$ cat config.mk
export PLATFORM = ihp-sg13g2
export DESIGN_NAME = hazard_ctrl
export DESIGN_NICKNAME = d
export VERILOG_FILES = /design/src/rtl/hazard_ctrl.sv
export SDC_FILE = /design/constraint.sdc
export NUM_CORES = 1
export LEC_CHECK = 0
export BUFFER_PORTS_ARGS = -buffer_cell sg13g2_buf_2
export CAP_MARGIN = 20
export CELL_PAD_IN_SITES_DETAIL_PLACEMENT = 0
export CELL_PAD_IN_SITES_GLOBAL_PLACEMENT = 1
export CORE_UTILIZATION = 34
export DETAILED_ROUTE_END_ITERATION = 10
export MAX_ROUTING_LAYER = Metal4
export PLACE_DENSITY = 0.87
export SKIP_LAST_GASP = 1
export SYNTH_ARGS = -nofsm -noshare
export SYNTH_HDL_FRONTEND = slang
export SYNTH_SLANG_ARGS = --single-unit
$ cat constraint.sdc
create_clock -name clk -period 2.75 [get_ports clk]
set_input_delay 0.4125 -clock clk [delete_from_list [all_inputs] [get_ports clk]]
set_output_delay 0.4125 -clock clk [all_outputs]
set_load 0.005 [all_outputs]
$ cat src/rtl/hazard_ctrl.sv
// Pipeline hazard controller: stall/bubble/flush generation, forwarding selects
// and the multiply/divide busy counter for the five-stage datapath.
module hazard_ctrl #(
    parameter int unsigned MULT_CYC = 5,
    parameter int unsigned DIV_CYC  = 10
) (
    input  logic       clk,
    input  logic       rst,
    input  logic [4:0] ra1D,
    input  logic [4:0] ra2D,
    input  logic [1:0] tuse_rsD,
    input  logic [1:0] tuse_rtD,
    input  logic [4:0] ra1E,
    input  logic [4:0] ra2E,
    input  logic [4:0] ra2M,
    input  logic [4:0] waE,
    input  logic [4:0] waM,
    input  logic [4:0] waW,
    input  logic [2:0] resE,
    input  logic [2:0] resM,
    input  logic [2:0] resW,
    input  logic       md_useD,
    input  logic       md_startE,
    input  logic       md_divE,
    input  logic       exc_req,
    output logic       stallF,
    output logic       stallD,
    output logic       clrE,
    output logic       DEMWclr,
    output logic       md_busy,
    output logic [1:0] fwd_rsD,
    output logic [1:0] fwd_rtD,
    output logic [1:0] fwd_rsE,
    output logic [1:0] fwd_rtE,
    output logic       fwd_rtM
);

    localparam int unsigned REG_W = 5;
    localparam int unsigned RES_W = 3;
    localparam int unsigned CNT_W = 4;

    localparam logic [RES_W-1:0] RES_ALU = 3'd1;
    localparam logic [RES_W-1:0] RES_DM  = 3'd2;
    localparam logic [RES_W-1:0] RES_PC  = 3'd3;
    localparam logic [RES_W-1:0] RES_MD  = 3'd4;

    logic [CNT_W-1:0] md_cnt;
    logic             data_stall;
    logic             md_stall;

    function automatic logic produces(input logic [RES_W-1:0] res);
        return (res == RES_ALU) || (res == RES_DM) || (res == RES_PC) || (res == RES_MD);
    endfunction

    function automatic logic [1:0] tnew_e(input logic [RES_W-1:0] res);
        case (res)
            RES_ALU: return 2'd1;
            RES_DM:  return 2'd2;
            RES_MD:  return 2'd1;
            default: return 2'd0;
        endcase
    endfunction

    function automatic logic [1:0] tnew_m(input logic [RES_W-1:0] res);
        return (res == RES_DM) ? 2'd1 : 2'd0;
    endfunction

    // Source register matches a live producer tag (register $0 never matches)
    function automatic logic hit(input logic [REG_W-1:0] src, input logic [REG_W-1:0] wa,
                                 input logic [RES_W-1:0] res);
        return (src != '0) && (src == wa) && produces(res);
    endfunction

    function automatic logic src_stall(input logic [REG_W-1:0] src, input logic [1:0] tuse,
                                       input logic [REG_W-1:0] wa_e, input logic [RES_W-1:0] res_e,
                                       input logic [REG_W-1:0] wa_m, input logic [RES_W-1:0] res_m);
        return (hit(src, wa_e, res_e) && (tnew_e(res_e) > tuse)) ||
               (hit(src, wa_m, res_m) && (tnew_m(res_m) > tuse));
    endfunction

    function automatic logic [1:0] sel_d(input logic [REG_W-1:0] src,
                                         input logic [REG_W-1:0] wa_e, input logic [RES_W-1:0] res_e,
                                         input logic [REG_W-1:0] wa_m, input logic [RES_W-1:0] res_m);
        if (hit(src, wa_e, res_e) && (res_e == RES_PC))           return 2'd1;
        else if (hit(src, wa_m, res_m) && (tnew_m(res_m) == 2'd0)) return 2'd2;
        else                                                       return 2'd0;
    endfunction

    function automatic logic [1:0] sel_e(input logic [REG_W-1:0] src,
                                         input logic [REG_W-1:0] wa_m, input logic [RES_W-1:0] res_m,
                                         input logic [REG_W-1:0] wa_w, input logic [RES_W-1:0] res_w);
        if (hit(src, wa_m, res_m) && (tnew_m(res_m) == 2'd0)) return 2'd1;
        else if (hit(src, wa_w, res_w))                       return 2'd2;
        else                                                  return 2'd0;
    endfunction

    // MD busy counter; a start reloads even while busy and survives flushes
    always_ff @(posedge clk) begin
        if (!rst) begin
            md_cnt <= '0;
        end else if (md_startE) begin
            md_cnt <= md_divE ? CNT_W'(DIV_CYC) : CNT_W'(MULT_CYC);
        end else if (md_cnt != '0) begin
            md_cnt <= md_cnt - CNT_W'(1);
        end
    end

    assign md_busy = (md_cnt != '0);

    // Flush wins over stall; reset silences every control output
    always_comb begin
        stallF  = 1'b0;
        stallD  = 1'b0;
        clrE    = 1'b0;
        DEMWclr = 1'b0;
        fwd_rsD = 2'd0;
        fwd_rtD = 2'd0;
        fwd_rsE = 2'd0;
        fwd_rtE = 2'd0;
        fwd_rtM = 1'b0;

        data_stall = src_stall(ra1D, tuse_rsD, waE, resE, waM, resM) ||
                     src_stall(ra2D, tuse_rtD, waE, resE, waM, resM);
        md_stall   = md_useD && (md_startE || md_busy);

        if (rst) begin
            DEMWclr = exc_req;
            if (!exc_req && (data_stall || md_stall)) begin
                stallF = 1'b1;
                stallD = 1'b1;
                clrE   = 1'b1;
            end
            fwd_rsD = sel_d(ra1D, waE, resE, waM, resM);
            fwd_rtD = sel_d(ra2D, waE, resE, waM, resM);
            fwd_rsE = sel_e(ra1E, waM, resM, waW, resW);
            fwd_rtE = sel_e(ra2E, waM, resM, waW, resW);
            fwd_rtM = hit(ra2M, waW, resW);
        end
    end

endmodule

==> flow_metrics.env, run 1 <==
export IMPL_p_leak_uw=0.157
export IMPL_fanout_violations=0
export IMPL_cts_sinks=4
export IMPL_syn_area_per_cell_sq_um=12.3
export IMPL_grt_overflow=0
export IMPL_io_pins=73
export IMPL_drv_cap=0
export IMPL_grt_pass1_wl_mm=8.10
export IMPL_finalSetupTns_ns=0
export IMPL_finalClockSkew_ns=0.000574
export IMPL_crit_path_max_fanout=4
export IMPL_core_area_sq_um=4930
export IMPL_synth_warnings=1
export IMPL_reg_top3="md_cnt x4"
export IMPL_wl_mm=5.34
export IMPL_hold_path_class="register to register"
export IMPL_hold_buffers=0
export IMPL_cts_tree="done"
export IMPL_clkPwrFrac_pct=22.0
export IMPL_tapcell_inserted=0
export IMPL_die_height_microns=108
export IMPL_dp_hpwl_mm=4.84
export IMPL_synthTopCellsByCount="xnor2_1, xor2_1, nand2_1, and2_1"
export IMPL_status="finished clean"
export IMPL_die_area_sq_um=11600
export IMPL_viasPerCell=5.29
export IMPL_synth_cell_types=25
export IMPL_drv_slew=0
export IMPL_yosysMostFrequentCell="xnor2_1"
export IMPL_place_congestion=0.625
export IMPL_wire_per_inst_microns=23.9
export IMPL_finish_instance_area_sq_um=2510
export IMPL_drc=0
export IMPL_cp_slowest_cell="nor4_1"
export IMPL_first_iter_violations=43
export IMPL_dr_wl_metal4_microns=18
export IMPL_largest_reg_flops=4
export IMPL_drive_gt1_share_pct=35.4
export IMPL_switchingPower_uw=75.1
export IMPL_highest_layer="Metal4"
export IMPL_wl_metal3_mm=2.43
export IMPL_synth_area_sq_um=1800
export IMPL_fin_crit_sh_pct=63.4
export IMPL_swShare_pct=29.0
export IMPL_cp_arrival_ns=1.33
export IMPL_worst_pin_slew_ns=0.243
export IMPL_cp_end_kind="primary output"
export IMPL_vdd_drop_max_uv=2030
export IMPL_diodes=0
export IMPL_combPwrFrac_pct=45.0
export IMPL_crit_chain="buf_2 > xnor2_1 > nand3_1 > nor4_1 > a221oi_1 > a21oi_1 > buf_2"
export IMPL_cts_repair_resize_count=0
export IMPL_numPortBuffers=72
export IMPL_hold_violations=0
export IMPL_fp_dieW_microns=108
export IMPL_synth_area_leaders="xnor2_1, dfrbpq_1, xor2_1, and2_1, nor4_1"
export IMPL_ys_ff_latch=4
export IMPL_ys_flop_type="dfrbpq_1"
export IMPL_initial_core_util_pct=36.6
export IMPL_min_period_ns=1.74
export IMPL_grt_pass1_vias=1318
export IMPL_largest_register="md_cnt"
export IMPL_routedLengthmetal2_mm=2.89
export IMPL_ctsHtreeMaxLevel=1
export IMPL_clk_pin_slew_ns=0.03
export IMPL_antenna_found_initial=0
export IMPL_power_density_nw_per_um2=103
export IMPL_synth_top_area_share_pct=27.4
export IMPL_ctsLongestPathBuffers=2
export IMPL_cts_buffers=3
export IMPL_rsz0062_at_grt="false"
export IMPL_synthCells=147
export IMPL_area_delta_synth_final_pct=39.0
export IMPL_rows=18
export IMPL_path_common_cell="buf_2"
export IMPL_antenna_left=0
export IMPL_yosysSeqAreaShare_pct=10.9
export IMPL_path_class="input port to primary output"
export IMPL_cts_setup_buffers=0
export IMPL_grt_usage_pct=8.78
export IMPL_vias=1180
export IMPL_internal_power_uw=184
export IMPL_p_seq_share_pct=33.0
export IMPL_start_kind="input port"
export IMPL_cpPeakStageDelay_ns=0.24
export IMPL_fin_nets=284
export IMPL_cts_root_buffer="buf_4"
export IMPL_first_pass_iters=4
export IMPL_worstPathRequired_ns=2.34
export IMPL_clk_latency_ns=0.16
export IMPL_placed_cell_area_sq_um=2460
export IMPL_yosysTopAreaCell="xnor2_1"
export IMPL_max_slew_margin_pct=90.3
export IMPL_setup_viol=0
export IMPL_grt_max_degree=9
export IMPL_max_freq_ghz=0.573
[cell type report]
class,count,area [sq um]
fillers,338,2420
multi-input cells,138,1570
repair buffers,73,660
flip-flops and latches,4,196
clock buffers,3,43.5
tie cells,4,29.0
inverters,1,5.44
[power by group through the flow]
stage | Combinational [uW] | Clock (uW) | Sequential (uW)
after floorplan | 58.9 | 0 | 85.6
after global placement | 115 | 0 | 86.1
after detailed placement | 116 | 0 | 86.1
after CTS | 117 | 58.0 | 85.6
after global routing | 129 | 61.6 | 85.9
final | 117 | 57.1 | 85.6
[final timing paths]
| check | cells after the start | endpoint | start | slack (ns) |
|---|---|---|---|---|
| min | 2 | md_cnt[2] | md_cnt[3] | 0.33 |
| min reg2reg | 2 | md_cnt[2] | md_cnt[3] | 0.33 |
| max reg2reg | 4 | md_cnt[0] | md_cnt[1] | 1.92 |
| max | 7 | clrE | waM[3] | 1.01 |
[metrics by stage]
stage | hold slack, ns | setup slack (ns) | utilization, % | power [uW] | cells
6_report | 0.326 | 1.01 | 50.8 | 259 | 223
5_1_grt | 0.347 | 0.870 | 50.8 | 276 | 223
4_1_cts | 0.326 | 0.999 | 50.8 | 260 | 223
3_5_place_dp | 0.321 | 1.00 | 50.0 | 202 | 220
3_3_place_gp | 0.316 | 1.02 | 50.0 | 201 | 220
2_1_floorplan | 0.293 | 1.24 | - | 144 | 150
[cells in the final DEF, fill, tap and decap left out, types with 2 or more instances in the layout]
cell type	instances
a21oi_1	9
and2_1	10
buf_2	72
buf_4	3
dfrbpq_1	4
nand2_1	11
nand2b_1	8
nand3_1	5
nand4_1	6
nor2_1	5
nor2b_1	2
nor3_1	9
nor4_1	8
nor4_2	3
o21ai_1	5
or2_1	2
or3_1	3
tiehi	4
xnor2_1	34
xor2_1	13
[routing by layer]
metal / track usage (%) / vias to the layer above
Metal3: 10.3 / 2
Metal4: 0 / 0
Metal1: - / 663
Metal5: - / -
Metal2: 15.6 / 515
[worst max-delay path, delay by kind of cell]
kind / cells / cell delay [ns]
AND/OR/NAND/NOR: 2 / 0.33
AO/OA/AOI/OAI: 2 / 0.28
buffers and inverters: 2 / 0.20
XOR/XNOR: 1 / 0.11
[logic make-up (layout without fill, tap and decap cells)]
group | count (synthesis) | in the layout | synth area share [%]
and+or+nand+nor | 75 | 75 | 40.9
AOI/OAI and AO/OA | 16 | 16 | 8.45
xor gates and xnor gates | 47 | 47 | 37.8
DFF | 4 | 4 | 10.9
buffers and inverters | 4 | 77 | 1.51
other | 1 | 4 | 0.402
Power figures use the tool's default switching activity.
==> run 2: changes to the inputs <==
- CORE_UTILIZATION: 34 -> 29
- PLACE_DENSITY: 0.87 -> 0.78
- clock period: 2.75 -> 1.55 ns (I/O delays scaled with it)
==> flow_metrics.env, run 2 (synthesized netlist as in run 1, its figures left out) <==
export IMPL_fin_crit_sh_pct=90.3
export IMPL_die_height_microns=114
export IMPL_wire_per_inst_microns=23.9
export IMPL_core_area_sq_um=5910
export IMPL_cp_end_kind="primary output"
export IMPL_reg_top3="md_cnt x4"
export IMPL_ctsHtreeMaxLevel=1
export IMPL_routedLengthmetal2_mm=2.98
export IMPL_drc=0
export IMPL_start_kind="input port"
export IMPL_vdd_drop_max_uv=3520
export IMPL_wl_metal3_mm=2.29
export IMPL_grt_usage_pct=7.73
export IMPL_die_area_sq_um=13000
export IMPL_cts_buffers=3
export IMPL_max_freq_ghz=0.714
export IMPL_use_metal2_pct=13.9
export IMPL_busiest_layer="Metal2"
export IMPL_grt_overflow=0
export IMPL_antenna_found_initial=0
export IMPL_dr_wl_metal4_microns=56
export IMPL_viasPerCell=5.34
export IMPL_finalSetupTns_ns=0
export IMPL_grt_max_degree=8
export IMPL_cts_setup_buffers=0
export IMPL_crit_path_max_fanout=5
export IMPL_dp_slack_ns=0.152
export IMPL_wl_mm=5.32
export IMPL_power_density_nw_per_um2=183
export IMPL_final_util_pct=42.4
export IMPL_fanout_violations=0
export IMPL_fin_nets=284
export IMPL_dp_hpwl_mm=4.76
export IMPL_finish_instance_area_sq_um=2510
export IMPL_cts_root_buffer="buf_4"
export IMPL_max_slew_margin_pct=90.8
export IMPL_place_congestion=0.671
export IMPL_status="finished clean"
export IMPL_clk_pin_slew_ns=0.03
export IMPL_fp_dieW_microns=114
export IMPL_hold_path_class="input port to register"
export IMPL_tapcell_inserted=0
export IMPL_clk_latency_ns=0.16
export IMPL_largest_register="md_cnt"
export IMPL_fill_cells=409
export IMPL_first_iter_violations=41
export IMPL_cts_tree="done"
export IMPL_cts_repair_resize_count=0
export IMPL_min_period_ns=1.40
export IMPL_final_cell_mix="buf_2, xnor2_1, xor2_1"
export IMPL_setup_viol=0
export IMPL_largest_reg_flops=4
export IMPL_rows=20
export IMPL_final_common_cell="buf_2"
export IMPL_drv_cap=0
export IMPL_ctsLongestPathBuffers=2
export IMPL_diodes=0
export IMPL_io_pins=73
export IMPL_finalClockSkew_ns=0.000987
export IMPL_worstPathRequired_ns=1.32
export IMPL_fin_ws_ns=0.150
export IMPL_cts_sinks=4
export IMPL_path_class="input port to primary output"
export IMPL_hold_violations=0
export IMPL_p_leak_uw=0.220
export IMPL_grt_pass1_vias=1290
export IMPL_cp_arrival_ns=1.17
export IMPL_grtUsagemetal3_pct=8.94
export IMPL_vias=1191
export IMPL_worst_pin_slew_ns=0.232
export IMPL_grt_pass1_wl_mm=7.88
export IMPL_placed_cell_area_sq_um=2460
export IMPL_grtUsagemetal4_pct=0
export IMPL_hold_buffers=0
export IMPL_rsz0062_at_grt="false"
export IMPL_area_delta_synth_final_pct=39.0
export IMPL_first_pass_iters=4
export IMPL_initial_core_util_pct=30.5
export IMPL_numPortBuffers=72
export IMPL_drive_gt1_share_pct=35.4
export IMPL_antenna_left=0
export IMPL_drv_slew=0
-- run 2: cell counts in the layout (fill, tap and decap cells not counted) --
Identical to the previous run, type by type.
-- run 2: report_power, final --
group          internal, uW  switching [uW]
registers               148            3.43
clock network          70.2            30.1
logic                   108            98.2
total                   326             132
-- run 2: layout make-up --
class                           count  area (sq um)  share of cell area, %
Clock buffer                        3          43.5                   1.74
Inverter                            1          5.44                  0.217
Multi-Input combinational cell    138          1570                   62.7
Sequential cell                     4           196                   7.81
Tie cell                            4          29.0                   1.16
Timing Repair Buffer               73           660                   26.3
-- run 2: final timing paths --
| path | slack (ns) | to | from | cells past startpoint |
|---|---|---|---|---|
| worst max register to register | 0.74 | md_cnt[0] | md_cnt[1] | 4 |
| worst min-delay path | 0.29 | md_cnt[2] | md_startE | 3 |
| worst min register to register | 0.33 | md_cnt[2] | md_cnt[3] | 2 |
| worst max-delay path | 0.15 | clrE | resM[0] | 7 |
-- run 2: per-layer routing --
layer / vias to the layer above / part of all wire [%]
Metal5: - / 0
Metal3: 13 / 43
Metal4: 0 / 1.1
Metal1: 663 / -
Metal2: 515 / 56
-- run 2: worst max-delay path, cell delays in order --
cell and delay, ns:
buf_2 0.08, o21ai_1 0.13, nand2_1 0.09, nor4_1 0.24
a221oi_1 0.14, a21oi_1 0.14, buf_2 0.11
-- run 2: through the flow --
stage / hold WS (ns) / std cells / power, uW
floorplan: 0.293 / 150 / 256
global placement: 0.325 / 220 / 359
detailed placement: 0.318 / 220 / 358
CTS: 0.292 / 223 / 462
global route: 0.306 / 223 / 491
finish: 0.294 / 223 / 458
==> run 3: changes to the inputs <==
--- a/config.mk
+++ b/config.mk
@@ -12,2 +12,3 @@
 export CORE_UTILIZATION = 29
+export CTS_BUF_LIST = sg13g2_buf_8
 export DETAILED_ROUTE_END_ITERATION = 10
@@ -16,2 +17,3 @@
 export SKIP_LAST_GASP = 1
+export SLEW_MARGIN = 15
 export SYNTH_ARGS = -nofsm -noshare
==> constraint.sdc (replaced) <==
create_clock -name clk -period 1.55 [get_ports clk]
set_input_delay 0.0775 -clock clk [delete_from_list [all_inputs] [get_ports clk]]
set_output_delay 0.0775 -clock clk [all_outputs]
set_load 0.005 [all_outputs]
==> flow_metrics.env, run 3 (synthesized netlist as in run 1, its figures left out) <==
export IMPL_status="finished clean"
export IMPL_ctsHtreeMaxLevel=1
export IMPL_power_density_nw_per_um2=213
export IMPL_grt_pass1_vias=1322
export IMPL_die_height_microns=114
export IMPL_grt_pass1_wl_mm=8.24
export IMPL_cts_root_buffer="buf_8"
export IMPL_cpPeakStageDelay_ns=0.26
export IMPL_routedLengthmetal2_mm=3.00
export IMPL_start_kind="input port"
export IMPL_reg_top3="md_cnt x4"
export IMPL_drc=0
export IMPL_multi_input_comb_area_sq_um=1570
export IMPL_antenna_found_initial=0
export IMPL_p_leak_uw=0.219
export IMPL_path_class="input port to primary output"
export IMPL_hold_violations=0
export IMPL_cts_sinks=4
export IMPL_cts_tree="done"
export IMPL_wl_mm=5.37
export IMPL_worstPathRequired_ns=1.47
export IMPL_diodes=0
export IMPL_vdd_drop_max_uv=2630
export IMPL_fanout_violations=0
export IMPL_wire_per_inst_microns=24.1
export IMPL_numPortBuffers=72
export IMPL_tapcell_inserted=0
export IMPL_hold_buffers=0
export IMPL_clk_pin_slew_ns=0.02
export IMPL_first_iter_violations=60
export IMPL_worstHoldPathCells=3
export IMPL_ctsLongestPathBuffers=2
export IMPL_rsz0062_at_grt="false"
export IMPL_crit_path_max_fanout=5
export IMPL_crit_chain="buf_2 > o21ai_1 > nand2_1 > nor4_1 > a221oi_1 > a21oi_1 > buf_2"
export IMPL_viasPerCell=5.39
export IMPL_max_slew_margin_pct=90.1
export IMPL_cp_end_kind="primary output"
export IMPL_core_area_sq_um=5910
export IMPL_drv_slew=0
export IMPL_drive_gt1_share_pct=35.4
export IMPL_finalSetupTns_ns=0
export IMPL_cp_num_cells=7
export IMPL_final_common_cell="buf_2"
export IMPL_hold_path_class="input port to register"
export IMPL_reg2reg_depth=4
export IMPL_cts_setup_buffers=0
export IMPL_grt_overflow=0
export IMPL_timing_critical_path_buf_inv=2
export IMPL_wl_metal3_mm=2.33
export IMPL_path_common_cell="buf_2"
export IMPL_max_freq_ghz=0.902
export IMPL_first_pass_iters=4
export IMPL_largest_reg_flops=4
export IMPL_dp_hpwl_mm=4.86
export IMPL_cp_arrival_ns=1.03
export IMPL_area_delta_synth_final_pct=40.5
export IMPL_register_area_sq_um=196
export IMPL_io_pins=73
export IMPL_cts_buffers=3
export IMPL_die_area_sq_um=13000
export IMPL_largest_register="md_cnt"
export IMPL_min_period_ns=1.11
export IMPL_antenna_left=0
export IMPL_rows=20
export IMPL_vias=1201
export IMPL_clk_latency_ns=0.12
export IMPL_cts_repair_resize_count=0
export IMPL_finalClockSkew_ns=0.00180
export IMPL_fin_crit_sh_pct=71.6
export IMPL_fp_dieW_microns=114
export IMPL_place_congestion=0.669
export IMPL_grt_max_degree=9
export IMPL_cp_slowest_cell="nor4_1"
export IMPL_drv_cap=0
export IMPL_fill_cells=408
export IMPL_final_util_pct=42.9
export IMPL_dr_wl_metal4_microns=40
export IMPL_final_cell_mix="buf_2, xnor2_1, xor2_1"
export IMPL_crit_family="compound AO/OA/AOI/OAI gates"
export IMPL_setup_viol=0
export IMPL_fin_nets=284
export IMPL_worst_pin_slew_ns=0.249
export IMPL_initial_core_util_pct=30.5
export IMPL_grt_usage_pct=8.03
-- run 3: area by class of cell --
cell class | instances | area share, %
clock buffers | 3 | 2.79
repair buffers | 73 | 26.1
flip-flops and latches | 4 | 7.73
multi-input cells | 138 | 62.1
inverters | 1 | 0.215
tie cells | 4 | 1.15
-- run 3: tightest hold or removal path: stages --
cell and delay (ns):
buf_2 0.08, a21oi_1 0.05, a21oi_1 0.05
-- run 3: worst paths after layout --
kind / from / end / slack, ns
max: resM[0] / clrE / 0.44
min reg2reg: md_cnt[3] / md_cnt[2] / 0.33
min: md_startE / md_cnt[2] / 0.18
max reg2reg: md_cnt[1] / md_cnt[0] / 0.73
-- run 3: power by group --
part	internal, uW	switching (uW)	total [uW]
Clock	141	38.6	180
Sequential	149	3.64	152
Combinational	108	99.0	207
-- run 3: routing by layer --
layer | vias to the layer above | part of all wire, % | track usage (%)
Metal2 | 529 | 56 | 14.4
Metal1 | 662 | - | -
Metal5 | - | 0 | -
Metal4 | 0 | 0.75 | 0
Metal3 | 10 | 43 | 9.31
-- run 3: through the flow --
step / power (uW) / cell area, sq um / hold WS [ns] / setup WS [ns] / instances
finish: 539 / 2530 / 0.176 / 0.441 / 223
global route: 572 / 2530 / 0.180 / 0.297 / 223
CTS: 541 / 2530 / 0.172 / 0.451 / 223
detailed placement: 359 / 2460 / 0.297 / 0.455 / 220
global placement: 359 / 2460 / 0.305 / 0.457 / 220
floorplan: 256 / 1830 / 0.191 / 0.709 / 150
